==> config.mk <==
export PLATFORM = asap7
export DESIGN_NAME = fft_r22sdf_ctrl_flat
export DESIGN_NICKNAME = d
export VERILOG_FILES = /design/src/rtl/fft_r22sdf_ctrl_if.sv /design/src/rtl/fft_r22sdf_ctrl.sv /design/src/flat_wrapper.sv
export SDC_FILE = /design/constraint.sdc
export NUM_CORES = 1
export LEC_CHECK = 0
export ABC_AREA = 1
export BUFFER_PORTS_ARGS = -buffer_cell BUFx2_ASAP7_75t_R
export CAP_MARGIN = 20
export CORE_UTILIZATION = 58
export CORNER = TC
export DETAILED_ROUTE_END_ITERATION = 8
export GPL_TIMING_DRIVEN = 1
export PLACE_DENSITY = 0.82
export SYNTH_ARGS = -nofsm -noshare
export SYNTH_HDL_FRONTEND = slang
export SYNTH_SLANG_ARGS = --single-unit
export TNS_END_PERCENT = 30
==> constraint.sdc <==
# times in ps, capacitances in fF
create_clock -name clk_i -period 760 [get_ports clk_i]
set_input_delay 152 -clock clk_i [delete_from_list [all_inputs] [get_ports clk_i]]
set_output_delay 152 -clock clk_i [all_outputs]
set_load 10 [all_outputs]
==> src/rtl/fft_r22sdf_ctrl_if.sv <==
// Control bus of the R2^2 SDF FFT sequencer: stream handshake in, datapath controls out.
interface fft_r22sdf_ctrl_if #(
  parameter int NLOG2 = 6
) ();
  localparam int NSTAGE = NLOG2 / 2;
  localparam int TW_W   = (NSTAGE - 1) * NLOG2;

  logic              start_i;
  logic              valid_i;
  logic              last_i;
  logic              dp_rst_n_o;
  logic [NSTAGE-1:0] bfi_sel_o;
  logic [NSTAGE-1:0] bfii_sel_o;
  logic [NSTAGE-1:0] bfii_tsel_o;
  logic [TW_W-1:0]   tw_addr_o;
  logic              dp_din_zero_o;
  logic              valid_o;
  logic [NLOG2-1:0]  index_o;
  logic              busy_o;
  logic              err_o;

  modport slave (
    input  start_i, valid_i, last_i,
    output dp_rst_n_o, bfi_sel_o, bfii_sel_o, bfii_tsel_o, tw_addr_o,
           dp_din_zero_o, valid_o, index_o, busy_o, err_o
  );

  modport master (
    output start_i, valid_i, last_i,
    input  dp_rst_n_o, bfi_sel_o, bfii_sel_o, bfii_tsel_o, tw_addr_o,
           dp_din_zero_o, valid_o, index_o, busy_o, err_o
  );
endinterface

==> src/rtl/fft_r22sdf_ctrl.sv <==
// Sequencer for a streaming radix-2^2 SDF FFT: stage selects, twiddle addresses, fill/drain, bin index.
// Define FFT_R22SDF_CTRL_BITREV_EN to report index_o as the bit-reversed (true frequency) bin.
module fft_r22sdf_ctrl #(
  parameter int NLOG2  = 6,
  parameter int TW_LAT = 3
) (
  input  logic             clk_i,
  input  logic             rst_i,
  fft_r22sdf_ctrl_if.slave ctl
);

  localparam int N         = 1 << NLOG2;
  localparam int NSTAGE    = NLOG2 / 2;
  localparam int TW_W      = (NSTAGE - 1) * NLOG2;
  localparam int TOTAL_LAT = (N - 1) + (NSTAGE - 1) * TW_LAT;
  localparam int LAT_W     = $clog2(TOTAL_LAT + 1);

  localparam logic [NLOG2-1:0] CTR_MAX    = NLOG2'(N - 1);
  localparam logic [LAT_W-1:0] LAT_LOAD   = LAT_W'(TOTAL_LAT);
  localparam logic [LAT_W-1:0] DRAIN_LOAD = LAT_W'(TOTAL_LAT - 1);

  // state | meaning
  // IDLE  | waiting for start_i & valid_i, datapath held quiet
  // RUN   | accepting whole frames of input samples
  // DRAIN | feeding zeros until the last frame has left the pipeline
  typedef enum logic [1:0] {S_IDLE, S_RUN, S_DRAIN} state_t;

  state_t            r_state, w_state_nxt;
  logic              w_start, w_abort, w_to_drain, w_active_nxt;
  logic [NLOG2-1:0]  r_ctr, w_ctr_nxt;
  logic [LAT_W-1:0]  r_lat_cnt, w_lat_cnt_nxt;
  logic [LAT_W-1:0]  r_drain_cnt, w_drain_cnt_nxt;
  logic [NLOG2-1:0]  r_k, w_k_nxt;
  logic              r_valid, w_valid_nxt;
  logic              r_err, w_err_nxt;
  logic              r_dp_rst_n, w_dp_rst_n_nxt;
  logic [NSTAGE-1:0] r_bfi, r_bfii, r_tsel;
  logic [NSTAGE-1:0] w_bfi_nxt, w_bfii_nxt, w_tsel_nxt;
  logic [TW_W-1:0]   r_tw, w_tw_nxt;
  logic [NLOG2-1:0]  w_index;

  // Exponent of W_N for stage s: group g of the stage's span picks 0/2/1/3 times the in-group offset.
  function automatic logic [NLOG2-1:0] tw_exp(input logic [NLOG2-1:0] c, input int s);
    int b, m, g, n3, f;
    b  = NLOG2 - 2 * s;
    m  = int'(c) % (1 << b);
    g  = m >> (b - 2);
    n3 = m % (1 << (b - 2));
    case (g)
      0:       f = 0;
      1:       f = 2;
      2:       f = 1;
      default: f = 3;
    endcase
    return NLOG2'((n3 * f) << (2 * s));
  endfunction

  always_comb begin
    w_state_nxt = r_state;
    w_start     = 1'b0;
    w_abort     = 1'b0;
    w_to_drain  = 1'b0;
    unique case (r_state)
      S_IDLE: begin
        if (ctl.start_i && ctl.valid_i) begin
          w_state_nxt = S_RUN;
          w_start     = 1'b1;
        end
      end
      S_RUN: begin
        if (!ctl.valid_i) begin
          w_state_nxt = S_IDLE;
          w_abort     = 1'b1;
        end else if (r_ctr == CTR_MAX && ctl.last_i) begin
          w_state_nxt = S_DRAIN;
          w_to_drain  = 1'b1;
        end
      end
      S_DRAIN: begin
        if (r_drain_cnt == '0) w_state_nxt = S_IDLE;
      end
      default: w_state_nxt = S_IDLE;
    endcase

    w_active_nxt    = (w_state_nxt != S_IDLE);
    w_ctr_nxt       = (w_active_nxt && !w_start) ? r_ctr + 1'b1 : '0;
    w_lat_cnt_nxt   = w_start ? LAT_LOAD :
                      (r_lat_cnt != '0) ? r_lat_cnt - 1'b1 : r_lat_cnt;
    w_drain_cnt_nxt = w_to_drain ? DRAIN_LOAD :
                      (r_state == S_DRAIN && r_drain_cnt != '0) ? r_drain_cnt - 1'b1 : r_drain_cnt;
    w_valid_nxt     = w_active_nxt && (w_lat_cnt_nxt == '0);
    w_k_nxt         = w_start ? '0 : (r_valid ? r_k + 1'b1 : r_k);
    w_err_nxt       = r_err | w_abort;
    w_dp_rst_n_nxt  = ~w_abort;
  end

  // Selects and addresses are built from the next counter value so the registered copies line up with r_ctr.
  for (genvar s = 0; s < NSTAGE; s++) begin : g_stage
    localparam int B = NLOG2 - 2 * s;
    localparam logic [NLOG2-1:0] OFF = NLOG2'((s * TW_LAT) % N);
    logic [B-1:0] w_cs;
    assign w_cs          = B'(w_ctr_nxt - OFF);
    assign w_bfi_nxt[s]  = w_active_nxt &  w_cs[B-1];
    assign w_bfii_nxt[s] = w_active_nxt &  w_cs[B-2];
    assign w_tsel_nxt[s] = w_active_nxt & ~w_cs[B-1];
    if (s < NSTAGE - 1) begin : g_tw
      assign w_tw_nxt[s*NLOG2 +: NLOG2] = w_active_nxt ? tw_exp(NLOG2'(w_cs), s) : '0;
    end
  end

  always_ff @(posedge clk_i) begin
    if (rst_i) begin
      r_state     <= S_IDLE;
      r_ctr       <= '0;
      r_lat_cnt   <= '0;
      r_drain_cnt <= '0;
      r_k         <= '0;
      r_valid     <= 1'b0;
      r_err       <= 1'b0;
      r_dp_rst_n  <= 1'b0;
      r_bfi       <= '0;
      r_bfii      <= '0;
      r_tsel      <= '0;
      r_tw        <= '0;
    end else begin
      r_state     <= w_state_nxt;
      r_ctr       <= w_ctr_nxt;
      r_lat_cnt   <= w_lat_cnt_nxt;
      r_drain_cnt <= w_drain_cnt_nxt;
      r_k         <= w_k_nxt;
      r_valid     <= w_valid_nxt;
      r_err       <= w_err_nxt;
      r_dp_rst_n  <= w_dp_rst_n_nxt;
      r_bfi       <= w_bfi_nxt;
      r_bfii      <= w_bfii_nxt;
      r_tsel      <= w_tsel_nxt;
      r_tw        <= w_tw_nxt;
    end
  end

`ifdef FFT_R22SDF_CTRL_BITREV_EN
  always_comb begin
    w_index = '0;
    for (int i = 0; i < NLOG2; i++) w_index[i] = r_k[NLOG2-1-i];
  end
`else
  assign w_index = r_k;
`endif

  assign ctl.dp_rst_n_o    = r_dp_rst_n;
  assign ctl.bfi_sel_o     = r_bfi;
  assign ctl.bfii_sel_o    = r_bfii;
  assign ctl.bfii_tsel_o   = r_tsel;
  assign ctl.tw_addr_o     = r_tw;
  assign ctl.dp_din_zero_o = (r_state == S_DRAIN);
  assign ctl.valid_o       = r_valid;
  assign ctl.index_o       = r_valid ? w_index : '0;
  assign ctl.busy_o        = (r_state != S_IDLE);
  assign ctl.err_o         = r_err;

endmodule
==> src/flat_wrapper.sv <==
// flat-port wrapper written by rule: the top's interface ports become plain ports
module fft_r22sdf_ctrl_flat 
#(
  parameter int NLOG2  = 6,
  parameter int TW_LAT = 3
)
  (clk_i, rst_i, ctl_start_i, ctl_valid_i, ctl_last_i, ctl_dp_rst_n_o, ctl_bfi_sel_o, ctl_bfii_sel_o, ctl_bfii_tsel_o, ctl_tw_addr_o, ctl_dp_din_zero_o, ctl_valid_o, ctl_index_o, ctl_busy_o, ctl_err_o);
  fft_r22sdf_ctrl_if #(.NLOG2(NLOG2)) ctl_i ();
  input  logic clk_i;
  input  logic rst_i;
  input wire logic [$bits(ctl_i.start_i)-1:0] ctl_start_i;
  input wire logic [$bits(ctl_i.valid_i)-1:0] ctl_valid_i;
  input wire logic [$bits(ctl_i.last_i)-1:0] ctl_last_i;
  output wire logic [$bits(ctl_i.dp_rst_n_o)-1:0] ctl_dp_rst_n_o;
  output wire logic [$bits(ctl_i.bfi_sel_o)-1:0] ctl_bfi_sel_o;
  output wire logic [$bits(ctl_i.bfii_sel_o)-1:0] ctl_bfii_sel_o;
  output wire logic [$bits(ctl_i.bfii_tsel_o)-1:0] ctl_bfii_tsel_o;
  output wire logic [$bits(ctl_i.tw_addr_o)-1:0] ctl_tw_addr_o;
  output wire logic [$bits(ctl_i.dp_din_zero_o)-1:0] ctl_dp_din_zero_o;
  output wire logic [$bits(ctl_i.valid_o)-1:0] ctl_valid_o;
  output wire logic [$bits(ctl_i.index_o)-1:0] ctl_index_o;
  output wire logic [$bits(ctl_i.busy_o)-1:0] ctl_busy_o;
  output wire logic [$bits(ctl_i.err_o)-1:0] ctl_err_o;
  assign ctl_i.start_i = ctl_start_i;
  assign ctl_i.valid_i = ctl_valid_i;
  assign ctl_i.last_i = ctl_last_i;
  assign ctl_dp_rst_n_o = ctl_i.dp_rst_n_o;
  assign ctl_bfi_sel_o = ctl_i.bfi_sel_o;
  assign ctl_bfii_sel_o = ctl_i.bfii_sel_o;
  assign ctl_bfii_tsel_o = ctl_i.bfii_tsel_o;
  assign ctl_tw_addr_o = ctl_i.tw_addr_o;
  assign ctl_dp_din_zero_o = ctl_i.dp_din_zero_o;
  assign ctl_valid_o = ctl_i.valid_o;
  assign ctl_index_o = ctl_i.index_o;
  assign ctl_busy_o = ctl_i.busy_o;
  assign ctl_err_o = ctl_i.err_o;
  fft_r22sdf_ctrl #(.NLOG2(NLOG2), .TW_LAT(TW_LAT)) u_core (.clk_i(clk_i), .rst_i(rst_i), .ctl(ctl_i));
endmodule
* Word-level counts from Yosys, hierarchy flattened *
Cells that the tools add are included.

cells by class
  add/sub/neg operators = 6
  $mul = 2
  eq/ne operators = 7
  muxes and demuxes = 20
  bitwise logic cells = 15
  reduce and logical (&&, ||, !) cells = 19

operator list
  cell                   count
  $logic_not A32 Y1      2
  $mux W7                4
  $pmux W2 S3            3
  $logic_not A7 Y1       2
  $reduce_bool A7 Y1     2
  $sub A7 B1 Y7 const B  2
  $add A6 B1 Y6 const B  2
  $mux W6                2
  $and A1 B1 Y1          9
  $mux W2                4
  $mux W1                7
  $eq A2 B1 Y1 const B   3
  $eq A2 B2 Y1 const B   3
  $eq A6 B6 Y1 const B   1
  $mul A4 B2 Y6          1
  $reduce_bool A2 Y1     3
  $reduce_or A2 Y1       3
  $logic_and A1 B1 Y1    5
  $not A1 Y1             5
  $mul A2 B2 Y4          1
  $sub A4 B2 Y4 const B  1
  $logic_not A2 Y1       1
  $sub A2 B2 Y2 const B  1
  $logic_not A1 Y1       1
  $or A1 B1 Y1           1

word-level totals
  register bits = 52
  bits of input ports = 5

* Longest topological paths before layout *
Gate-level depths: netlist (run 1).

  depth in word-level cells = 12
  mapped depth = 11

* Worst setup path after synthesis (run 1) *
OpenSTA, ideal clock, no wires.

  path kind = input to register
  from = in ctl_valid_i
  to = reg u_core.r_tw[3], in the netlist u_core.ctl.tw_addr_o[3]
  setup time = 20.4 ps
  data arrival time = 342.9 ps
  data required time = 739.6 ps
  setup slack = 396.7 ps
  cell stages on the path = 8
  buffers on the path = 0
  path through = AND3x1 OAI21x1 NOR2x2 XOR2x1 NAND2x2 NAND2x2 AND2x2 NOR2x2

on the way
  word-level cells in the longest chain between the ends = 9

ends and longest elaborated chain
  item                                                    RTL line                                      RTL
  from (decl)                                             flat_wrapper.sv:12                            input wire logic [$bits(ctl_i.valid_i)-1:0] ctl_valid_i;
  $logic_and A1 B1 Y1                                     fft_r22sdf_ctrl.sv:65                         if (ctl.start_i && ctl.valid_i) begin
  $mux W2 or $mux W1 (tied branches)                      fft_r22sdf_ctrl.sv:65
  $pmux W2 S3 or $mux W1 (tied branches)                  fft_r22sdf_ctrl.sv:63                         unique case (r_state)
  $reduce_bool A2 Y1 or $logic_not A1 Y1 (tied branches)  fft_r22sdf_ctrl.sv:85, fft_r22sdf_ctrl.sv:86
  $logic_and A1 B1 Y1                                     fft_r22sdf_ctrl.sv:86                         w_ctr_nxt = (w_active_nxt && !w_start) ? r_ctr + 1'b1 : '0;
  $mux W6                                                 fft_r22sdf_ctrl.sv:86
  $logic_not A32 Y1, or another cell as far along         fft_r22sdf_ctrl.sv:49                         case (g)
  $pmux W2 S3                                             fft_r22sdf_ctrl.sv:49
  $mul A4 B2 Y6                                           fft_r22sdf_ctrl.sv:55                         return NLOG2'((n3 * f) << (2 * s));
  to (signal assigned)                                    fft_r22sdf_ctrl.sv:137                        r_tw <= w_tw_nxt;
  to (decl)                                               fft_r22sdf_ctrl.sv:39                         logic [TW_W-1:0] r_tw, w_tw_nxt;

Parallel ways exist; a longest one is shown, timed or not.
A chain may end at the register's enable or synchronous reset.

* Worst setup path in the final report (run 1) *
  from = reg u_core.r_valid, in the netlist u_core.ctl.valid_o
  to = out ctl_index_o[1]

on the way
  word-level cells in the longest chain between the ends = 1

ends and longest elaborated chain
  item                    RTL line                RTL
  from (decl)             fft_r22sdf_ctrl.sv:34   logic r_valid, w_valid_nxt;
  from (signal assigned)  fft_r22sdf_ctrl.sv:131  r_valid <= w_valid_nxt;
  $mux W6                 fft_r22sdf_ctrl.sv:157  assign ctl.index_o = r_valid ? w_index : '0;
  to (decl)               flat_wrapper.sv:21      output wire logic [$bits(ctl_i.index_o)-1:0] ctl_index_o;

Every way passes these cells.

==> summary.txt, run 1 <==
Run status
  – Status: finished, final reports clean

Yosys
  – Seq cells post-synth: 46
  – Synthesized instance count: 270
  – Synth Cell Area: 34.10 um2
  – Sequential share of the synthesized area: 39.33%
  – Netlist cell types: 29
  – Syn Area/Cell: 0.1263 um2
  – Synth warnings: 1

Setup path
  – Slowest CP cell: DFFHQNx1
  – Critical Path Max Stage Delay: 94 ps
  – Setup Crit Path Kind: flip-flop to primary output
  – Crit end category: primary output
  – R2R Setup Slk: 401 ps
  – Max FO, Critical Path: 8
  – Crit-path cells: NOR2x1, BUFx2
  – Critical path required time: 608 ps
  – Startpoint Class: flip-flop
  – Crit path arrival time: 238 ps

Min path
  – Worst hold-check path type: flip-flop to flip-flop

CTS
  – Clock latency on the worst-skew pair: 56 ps
  – CTS tree: done
  – Worst-path clk slew: 41 ps
  – Setup bufs post-CTS: 0
  – CTS-repair resized insts: 0
  – CTS Buffer Depth: 2
  – Hold Buf Count CTS: 0
  – Root Driver: BUFx2
  – # clock sinks: 46
  – # H-tree levels: 2
  – Inserted Clock Buffers: 5

Global routing
  – Overall routing resource usage: 7.114%
  – First-pass GRT wire length: 827 um
  – Total gr overflow: 0
  – Largest net degree at the start of global routing: 14
  – Vias in the first global route: 2019

Route
  – Vias/cell: 5.628
  – Post-route ant nets: 0
  – Vias post-DR: 2026
  – WL/cell: 1.369 um
  – Detailed-route DRC error count: 0
  – Drt total wl: 493 um
  – Pre-Repair DR Iteration Count: 3
  – Initial DRC count: 23

Floorplanning
  – Number of I/O pins: 37
  – Core footprint: 57.56 um2
  – FP Rows: 28
  – Die area: 93.45 um2
  – Initial Util: 59.25%
  – Die Y: 9.667 um
  – Die X: 9.667 um

Layout
  – Ant. Diodes: 0
  – Area Overhead vs Synth: 12.48%
  – Layout cell share with drive strength beyond 1: 33.22%
  – Commonest cells after routing, fill and taps aside: 49 x INVx1, 46 x DFFHQNx1, 40 x BUFx2
  – Commonest non-fill, non-tap cell in the layout: INVx1
  – Nets: 308
  – Layout Cells excl Fill: 360

Place
  – HPWL after DPL: 405.3 um
  – GP Congestion: 0.5152
  – # port buffers: 34
  – Dpl cells: 352

STA
  – Final setup fails: 0
  – Post-route minimum period: 389.7 ps
  – Fmax: 2566 MHz
  – RSZ-0062 raised after global routing: false
  – Setup TNS: 0 ps
  – Final Max Slew Viols: 0
  – Worst-Margin Slew: 98.04 ps
  – Fin. Hold Viols: 0
  – Worst Skew: 5.747 ps
  – Final period utilization: 51.27%
  – Rel. slew slack: 69.36%

Job
  – Max_cap viols: 0

Power
  – Leakage: 34.18 nW
  – Power density over the cells: 4499 nW/um2
  – Comb power frac: 29.8%
  – Net Sw Frac: 32.33%
  – Power Internal: 0.0001168 W
  – Net Sw Power: 0.00005579 W
  – Peak VDD IR: 1.121 mV
  – Clock share of power: 22.1%
  – Sequential share of power: 48.1%
flip-flops by register name, indices dropped and copies added, names as in the netlist, 2 cells and up:
register                flops
u_core.ctl.tw_addr_o       10
u_core.ctl.bfi_sel_o        2
u_core.r_ctr                6
u_core.ctl.bfii_tsel_o      2
u_core.r_lat_cnt            7
u_core.r_state              2
u_core.r_k                  6
u_core.r_drain_cnt          7
power groups by stage:
stage	Combinational, W	Clock [W]	Sequential [W]
after floorplan	0.0000470	0	0.0000857
after global placement	0.0000508	0	0.0000862
after detailed placement	0.0000514	0	0.0000864
after CTS	0.0000518	0.0000388	0.0000830
after global routing	0.0000534	0.0000408	0.0000832
final	0.0000514	0.0000382	0.0000829
per-layer routing:
| layer | wire, um | GRT usage, % | vias up | share of wire (%) |
|---|---|---|---|---|
| M5 | 28 | 3.027 | 0 | 5.7 |
| M6 | 0 | 0 | 0 | 0 |
| M2 | 190 | 14.50 | 1048 | 39 |
| M1 | - | - | 874 | - |
| M4 | 35 | 2.857 | 28 | 7.1 |
| M7 | 0 | 0 | - | 0 |
| M3 | 238 | 14.31 | 76 | 48 |
final timing paths:
check                      from                 end  depth (start not counted)
min            u_core.ctl.err_o    u_core.ctl.err_o                          1
max          u_core.ctl.valid_o      ctl_index_o[1]                          2
max reg2reg   u_core.r_state[0]  u_core.ctl.valid_o                         10
min reg2reg    u_core.ctl.err_o    u_core.ctl.err_o                          1
cell usage after synthesis:
cell      count  area share, %
NOR2x2        7            3.0
OAI21x1       8            2.7
NAND2x2       3            1.3
NAND3x1       2           0.94
XNOR2x2       1           0.47
NOR2x1       35            9.0
NOR3x1        5            2.4
AND4x1        4            1.2
AND2x4        1           0.43
AO21x1        6            1.5
AND3x4        1           0.60
XOR2x2       11            5.2
INVx3         1           0.21
AND3x1        7            1.8
TIELOx1       1           0.13
NAND2x1      24            6.2
OR5x1         1           0.34
INVx2         3           0.51
OR2x2         4            1.0
NAND3x2       2            1.7
XOR2x1        1           0.51
AND2x2       15            3.8
BUFx2         9            1.9
AOI221x1      1           0.60
DFFHQNx1     46             39
AOI21x1      10            3.4
OA21x2       10            3.0
INVx1        49            6.3
OR3x1         2           0.51
cells by family after synthesis:
kind of cell              Yosys count  synth area share (%)
xor gates and xnor gates           13                 6.156
DFF                                46                 39.33
buffers and inverters              62                 8.935
AOI/OAI and AO/OA                  35                 11.29
other                               1                0.1283
and+or+nand+nor                   113                 34.16
stage by stage:
stage	hold WS [ps]	power, W	util, %	setup slack [ps]	area (um2)
CTS	52.79	0.0001736	66.64	368.5	38.36
floorplan	52.01	0.0001327	-	396.7	34.15
detailed placement	53.80	0.0001378	65.32	311.4	37.60
global placement	53.26	0.0001371	65.32	316.9	37.60
global route	55.15	0.0001774	66.64	360.7	38.36
finish	52.22	0.0001726	66.64	370.3	38.36
cell type report:
cell class              count  area, um2
inverters                  53      2.391
well taps                  56      1.633
repair buffers             34      2.479
clock buffers               8     0.7582
fillers                   320      19.20
multi-input cells         161      17.60
tie cells                   2    0.08748
flip-flops and latches     46      13.41
critical path, delay by kind of cell, from the launching register on:
family                 cells  cell delay [ps]
DFF                        1               94
buffers and inverters      1               46
and+or+nand+nor            1               40
Power figures use the tool's default switching activity.
==> run 2, diff against run 1 <==
--- a/config.mk
+++ b/config.mk
@@ -8,11 +8,11 @@
 export ABC_AREA = 1
 export BUFFER_PORTS_ARGS = -buffer_cell BUFx2_ASAP7_75t_R
 export CAP_MARGIN = 20
-export CORE_UTILIZATION = 58
+export CORE_UTILIZATION = 57
 export CORNER = TC
 export DETAILED_ROUTE_END_ITERATION = 8
 export GPL_TIMING_DRIVEN = 1
-export PLACE_DENSITY = 0.82
+export PLACE_DENSITY = 0.81
 export SYNTH_ARGS = -nofsm -noshare
 export SYNTH_HDL_FRONTEND = slang
 export SYNTH_SLANG_ARGS = --single-unit
==> constraint.sdc (replaced) <==
# times in ps, capacitances in fF
create_clock -name clk_i -period 360 [get_ports clk_i]
set_input_delay 72 -clock clk_i [delete_from_list [all_inputs] [get_ports clk_i]]
set_output_delay 72 -clock clk_i [all_outputs]
set_load 10 [all_outputs]
==> run 2 against run 1 <==
Effect of this change: sequential share of layout area fell by 0.16 points; worst hold slack worse by 9.1 ps; clock power is 110% higher; clock skew hardly changed; register-to-register slack worse by 360 ps; first-iteration DRC count grew 57%; design area increased by 0.46%; count of clock-buffer cells in the layout unchanged; combinational power grew 110%; non-clock buffer count grew 2.
==> summary.txt, run 2 (synthesis results as in run 1) <==
Run status
  – Status: finished, final reports clean

Layout
  – Filler cells: 324 (+1.3%)
  – Layout cell share with drive strength beyond 1: 33.66% (+0.44 points)
  – Max reg flops: 10 (unchanged)
  – Ant. Diodes: 0 (unchanged)
  – Nets: 310 (+0.65%)
  – Area Overhead vs Synth: 13.00%
  – Fin util: 66.47% (-0.17 points)
  – Commonest non-fill, non-tap cell in the layout: INVx1
  – Commonest cells after routing, fill and taps aside: 49 x INVx1, 46 x DFFHQNx1, 40 x BUFx2

CTS
  – Setup bufs post-CTS: 0 (unchanged)
  – # H-tree levels: 2 (unchanged)
  – Hold Buf Count CTS: 0 (unchanged)
  – Worst-path clk slew: 40 ps (about the same)
  – CTS Buffer Depth: 2 (unchanged)
  – Inserted Clock Buffers: 5 (unchanged)
  – # clock sinks: 46 (unchanged)
  – Clock latency on the worst-skew pair: 55 ps (about the same)
  – Root Driver: BUFx2
  – CTS-repair resized insts: 0 (unchanged)
  – CTS tree: done

Setup path
  – Crit path arrival time: 361 ps (+123 ps)
  – CP delay by family, top: simple AND/OR/NAND/NOR gates
  – Max FO, Critical Path: 6 (-2)
  – Crit end category: flip-flop
  – Worst setup path start: u_core.r_drain_cnt[2]
  – Crit-path cells: NAND2x2, NOR2x1, AOI21x1, OAI21x1, OR2x2, AND2x4, NOR2x1, AOI21x1, AOI21x1
  – Startpoint Class: flip-flop
  – Critical path required time: 400 ps (-208 ps)
  – Critical Path Max Stage Delay: 74 ps (-20 ps)
  – Setup Crit Path Kind: flip-flop to flip-flop
  – Worst reg2reg startpoint: u_core.r_drain_cnt[2]
  – WP buf/inv: 0 (-1)
  – Most used cell, CP: AOI21x1
  – Slowest CP cell: DFFHQNx1

STA
  – RSZ-0062 raised after global routing: false
  – Fmax: 3121 MHz
  – Hold Slack: 43.13 ps (-9.091 ps)
  – Final period utilization: 89.00%
  – Final setup fails: 0 (unchanged)
  – Post-route minimum period: 320.4 ps
  – Worst-Margin Slew: 88.87 ps (-9.169 ps)
  – Fin. Hold Viols: 0 (unchanged)
  – Worst Skew: 5.756 ps (+0.008320 ps)
  – Final Max Slew Viols: 0 (unchanged)
  – Rel. slew slack: 72.23% (+2.9 points)
  – Setup TNS: 0 ps (unchanged)

Global routing
  – Total gr overflow: 0 (unchanged)
  – Gr busiest metal: M2
  – M2 GRT Util: 14.03% (-0.46 points)
  – First-pass GRT wire length: 811 um (-1.9%)
  – Grt M4 use: 2.235% (-0.62 points)
  – Vias in the first global route: 1924 (-4.7%)
  – Overall routing resource usage: 6.500% (-0.61 points)
  – GRT M3 Usage: 13.14% (-1.2 points)
  – Largest net degree at the start of global routing: 14 (unchanged)

Floorplanning
  – Number of I/O pins: 37 (unchanged)
  – Initial Util: 58.83% (-0.42 points)
  – FP Rows: 28 (unchanged)
  – Die area: 94.75 um2 (+1.4%)
  – Die Y: 9.734 um (+0.69%)
  – Die X: 9.734 um (+0.69%)
  – Core footprint: 57.97 um2 (+0.71%)

Min path
  – Worst hold-check path type: input pin to flip-flop
  – HP Start: ctl_valid_i

Route
  – Vias/cell: 5.666 (+0.67%)
  – Post-route ant nets: 0 (unchanged)
  – Vias post-DR: 2051 (+1.2%)
  – Pre-Repair DR Iteration Count: 3 (unchanged)
  – Drt total wl: 483 um (-2.0%)
  – WL/cell: 1.334 um (-2.6%)
  – Initial DRC count: 36 (+57%)
  – Detailed-route DRC error count: 0 (unchanged)

Job
  – Max_cap viols: 0 (unchanged)

Power
  – Leakage: 34.44 nW (+0.75%)
  – Peak VDD IR: 2.761 mV (+150%)
  – Power density over the cells: 9419 nW/um2 (+110%)

Place
  – # port buffers: 34 (unchanged)
  – GP Congestion: 0.5069 (-1.6%)
  – HPWL after DPL: 387.6 um (-4.4%)
run 2: final timing paths:
path	endpoint	slack, ps	cells past startpoint
hold / removal	u_core.ctl.err_o	43	3
hold reg to reg	u_core.ctl.err_o	52	1
setup / recovery	u_core.ctl.tw_addr_o[4]	40	9
setup reg to reg	u_core.ctl.tw_addr_o[4]	40	9
run 2: area by class of cell:
cell class / count / area, um2 / share of cell area (%)
tie: 2 / 0.08748 / 0.2270
tap: 56 / 1.633 / 4.238
inverter: 53 / 2.391 / 6.205
timing repair buffer: 36 / 2.654 / 6.886
clock buffer: 8 / 0.7582 / 1.967
multi-input combinational: 161 / 17.60 / 45.67
sequential: 46 / 13.41 / 34.81
run 2: per-stage QoR:
stage | cell area [um2] | std cells | worst slack [ps] | power (W)
finish | 38.53 | 362 | 39.59 | 0.0003630
floorplan | 34.15 | 271 | 63.30 | 0.0002801
detailed placement | 37.78 | 354 | 41.00 | 0.0002899
global placement | 37.78 | 354 | 46.28 | 0.0002892
CTS | 38.53 | 362 | 40.91 | 0.0003650
global route | 38.53 | 362 | 24.96 | 0.0003738
run 2: worst min-delay path: stages:
cell and delay (ps):
BUFx2 16, OR3x1 19, AOI21x1 10
run 2: per-layer routing:
metal,routed length (um),up-vias
M5,18,0
M2,203,1072
M7,0,-
M1,-,877
M4,25,30
M3,236,72
M6,0,0
run 2: report_power, final:
group | switching, W | internal (W)
clock | 0.0000465 | 0.0000336
sequential | 0.00000676 | 0.000168
combinational | 0.0000627 | 0.0000453
==> run 3, diff against run 2 <==
--- a/config.mk
+++ b/config.mk
@@ -8,11 +8,11 @@
 export ABC_AREA = 1
 export BUFFER_PORTS_ARGS = -buffer_cell BUFx2_ASAP7_75t_R
 export CAP_MARGIN = 20
-export CORE_UTILIZATION = 57
+export CORE_UTILIZATION = 52
 export CORNER = TC
 export DETAILED_ROUTE_END_ITERATION = 8
 export GPL_TIMING_DRIVEN = 1
-export PLACE_DENSITY = 0.81
+export PLACE_DENSITY = 0.78
 export SYNTH_ARGS = -nofsm -noshare
 export SYNTH_HDL_FRONTEND = slang
 export SYNTH_SLANG_ARGS = --single-unit
==> constraint.sdc (replaced) <==
# times in ps, capacitances in fF
create_clock -name clk_i -period 260 [get_ports clk_i]
set_input_delay 52 -clock clk_i [delete_from_list [all_inputs] [get_ports clk_i]]
set_output_delay 52 -clock clk_i [all_outputs]
set_load 10 [all_outputs]
==> run 3 against run 2 <==
Effect of this change: the run now ends with setup timing unresolved; sequential share of layout area is 5.0 points lower; largest cell class unchanged; power is 56% higher; design area is 17% higher; clock power grew 87%; global-route usage grew 0.84 points; critical endpoint is now u_core.ctl.tw_addr_o[8]; worst setup slack lost 76 ps.
==> summary.txt, run 3 (synthesis results as in run 1) <==
Layout
  – Layout cell share with drive strength beyond 1: 47.09% (+13 points)
  – Register Area: 13.41 um2 (unchanged)
  – Area Overhead vs Synth: 32.15%
  – Nets: 365 (+18%)
  – Max reg flops: 10 (unchanged)
  – Ant. Diodes: 0 (unchanged)
  – Filler cells: 321 (-0.93%)
  – Commonest non-fill, non-tap cell in the layout: BUFx3
  – Multi-input gate area: 18.15 um2 (+3.1%)
  – Commonest cells after routing, fill and taps aside: 56 x BUFx3, 46 x DFFHQNx1, 45 x INVx1
  – Cell area after layout: 45.07 um2 (+17%)

CTS
  – CTS tree: done
  – CTS Buffer Depth: 2 (unchanged)
  – Clock latency on the worst-skew pair: 56 ps (+2 ps)
  – Root Driver: BUFx2
  – Hold Buf Count CTS: 0 (unchanged)
  – Inserted Clock Buffers: 5 (unchanged)
  – # H-tree levels: 2 (unchanged)
  – Worst-path clk slew: 41 ps (about the same)
  – # clock sinks: 46 (unchanged)

Route
  – Post-route ant nets: 0 (unchanged)
  – Detailed-route DRC error count: 0 (unchanged)
  – Vias/cell: 5.465 (-3.5%)
  – Initial DRC count: 11 (-69%)
  – Drt total wl: 569 um (+18%)
  – Vias post-DR: 2290 (+12%)
  – Pre-Repair DR Iteration Count: 3 (unchanged)
  – WL/cell: 1.358 um (+1.8%)

Floorplanning
  – Die X: 10.10 um (+3.7%)
  – Die Y: 10.10 um (+3.7%)
  – Initial Util: 54.13% (-4.7 points)
  – FP Rows: 29 (+3.6%)
  – Number of I/O pins: 37 (unchanged)
  – Core footprint: 63.00 um2 (+8.7%)
  – Die area: 102.0 um2 (+7.6%)

Run status
  – Status: finished, violations left
  – Failing checks: setup timing

STA
  – Worst-Margin Slew: 63.73 ps (-25.14 ps)
  – Fmax: 3379 MHz (+8.3%)
  – Worst Skew: 5.095 ps (-0.6602 ps)
  – Rel. slew slack: 80.09% (+7.9 points)
  – Setup TNS: -353.7 ps (-353.7 ps)
  – Final worst setup slack: -35.96 ps (-75.55 ps)
  – Final setup fails: 21 (+21)
  – Final Max Slew Viols: 0 (unchanged)
  – Final period utilization: 113.8% (+25 points)
  – Fin. Hold Viols: 0 (unchanged)
  – Post-route minimum period: 296.0 ps (-24.45 ps)
  – RSZ-0062 raised after global routing: true

Setup path
  – Max FO, Critical Path: 5 (-1)
  – Startpoint Class: flip-flop
  – Setup Crit Path Kind: flip-flop to flip-flop
  – Crit path arrival time: 342 ps (-18 ps)
  – Critical path required time: 306 ps (-94 ps)
  – Crit end category: flip-flop

Place
  – Placement-stage cell area: 42.05 um2 (+11%)
  – HPWL after DPL: 444.1 um (+15%)
  – # port buffers: 34 (unchanged)
  – GP Congestion: 0.5323 (+5.0%)

Global routing
  – First-pass GRT wire length: 950 um (+17%)
  – Overall routing resource usage: 7.342% (+0.84 points)
  – Total gr overflow: 0 (unchanged)
  – Largest net degree at the start of global routing: 15 (+1)
  – Vias in the first global route: 2291 (+19%)

Power
  – Power density over the cells: 12570 nW/um2 (+33%)
  – Total power: 0.0005663 W (+56%)
  – Leakage: 48.85 nW (+42%)
  – Peak VDD IR: 5.022 mV (+82%)

Min path
  – Worst hold-check path type: input pin to flip-flop

Job
  – Max_cap viols: 0 (unchanged)
[run 3: changes by cell type in the layout (fill, tap and decap cells not counted), sizes merged]
cell / previous run / this run
BUF: 44 / 99
[run 3: power by group]
part	switching, W	internal [W]	leakage (nW)
sequential	0.00000844	0.000233	10.2
combinational	0.0000931	0.0000824	37.2
clock	0.0000690	0.0000807	1.50
total	0.000171	0.000396	48.8
[run 3: what timing repair did]
item | CTS | global route
endpoints found under the setup margin | 23 | 35
pin swaps | 15 | 10
resized for setup | 14 | 20
setup buffers | 5 | 4
[run 3: metrics by stage]
step | worst slack [ps] | utilization [%] | hold slack [ps] | cells
after floorplan | -36.09 | - | 52.01 | 271
after global placement | -28.50 | 66.74 | 54.08 | 402
after detailed placement | -39.11 | 66.74 | 54.65 | 402
after CTS | -35.07 | 70.05 | 21.13 | 415
after global routing | -50.66 | 71.53 | 18.83 | 419
final | -35.96 | 71.53 | 22.39 | 419
[run 3: worst paths after layout]
check	from	end	slack (ps)	depth (start not counted)
setup reg to reg	u_core.r_drain_cnt[2]	u_core.ctl.tw_addr_o[8]	-36	9
hold / removal	ctl_valid_i	u_core.ctl.err_o	22	3
hold reg to reg	u_core.ctl.err_o	u_core.ctl.err_o	53	1
setup / recovery	u_core.r_drain_cnt[2]	u_core.ctl.tw_addr_o[8]	-36	9
[run 3: critical path: stages (launching register included)]
cell and delay [ps]:
DFFHQNx1 68, NAND2x2 20, NOR2x1 13, AOI21x1 35, NOR2x2 30, NOR2x2 23
NAND2x1 16, NAND2x1 19, XOR2x2 32, AND3x4 29
[run 3: final cells by class]
cell class              count  share of cell area (%)
inverters                  53                   5.500
clock buffers               8                   2.491
flip-flops and latches     46                   29.76
tie cells                   2                  0.1941
well taps                  58                   3.753
repair buffers             91                   18.02
multi-input cells         161                   40.28
[run 3: metal layers]
metal  track usage [%]  wire length [um]  up-vias
M1                   -                 -      989
M2               14.70               206     1180
M3               15.59               290       91
M4               2.393                47       30
M5               2.959                24        0
M6                   0                 0        0
M7                   0                 0        -
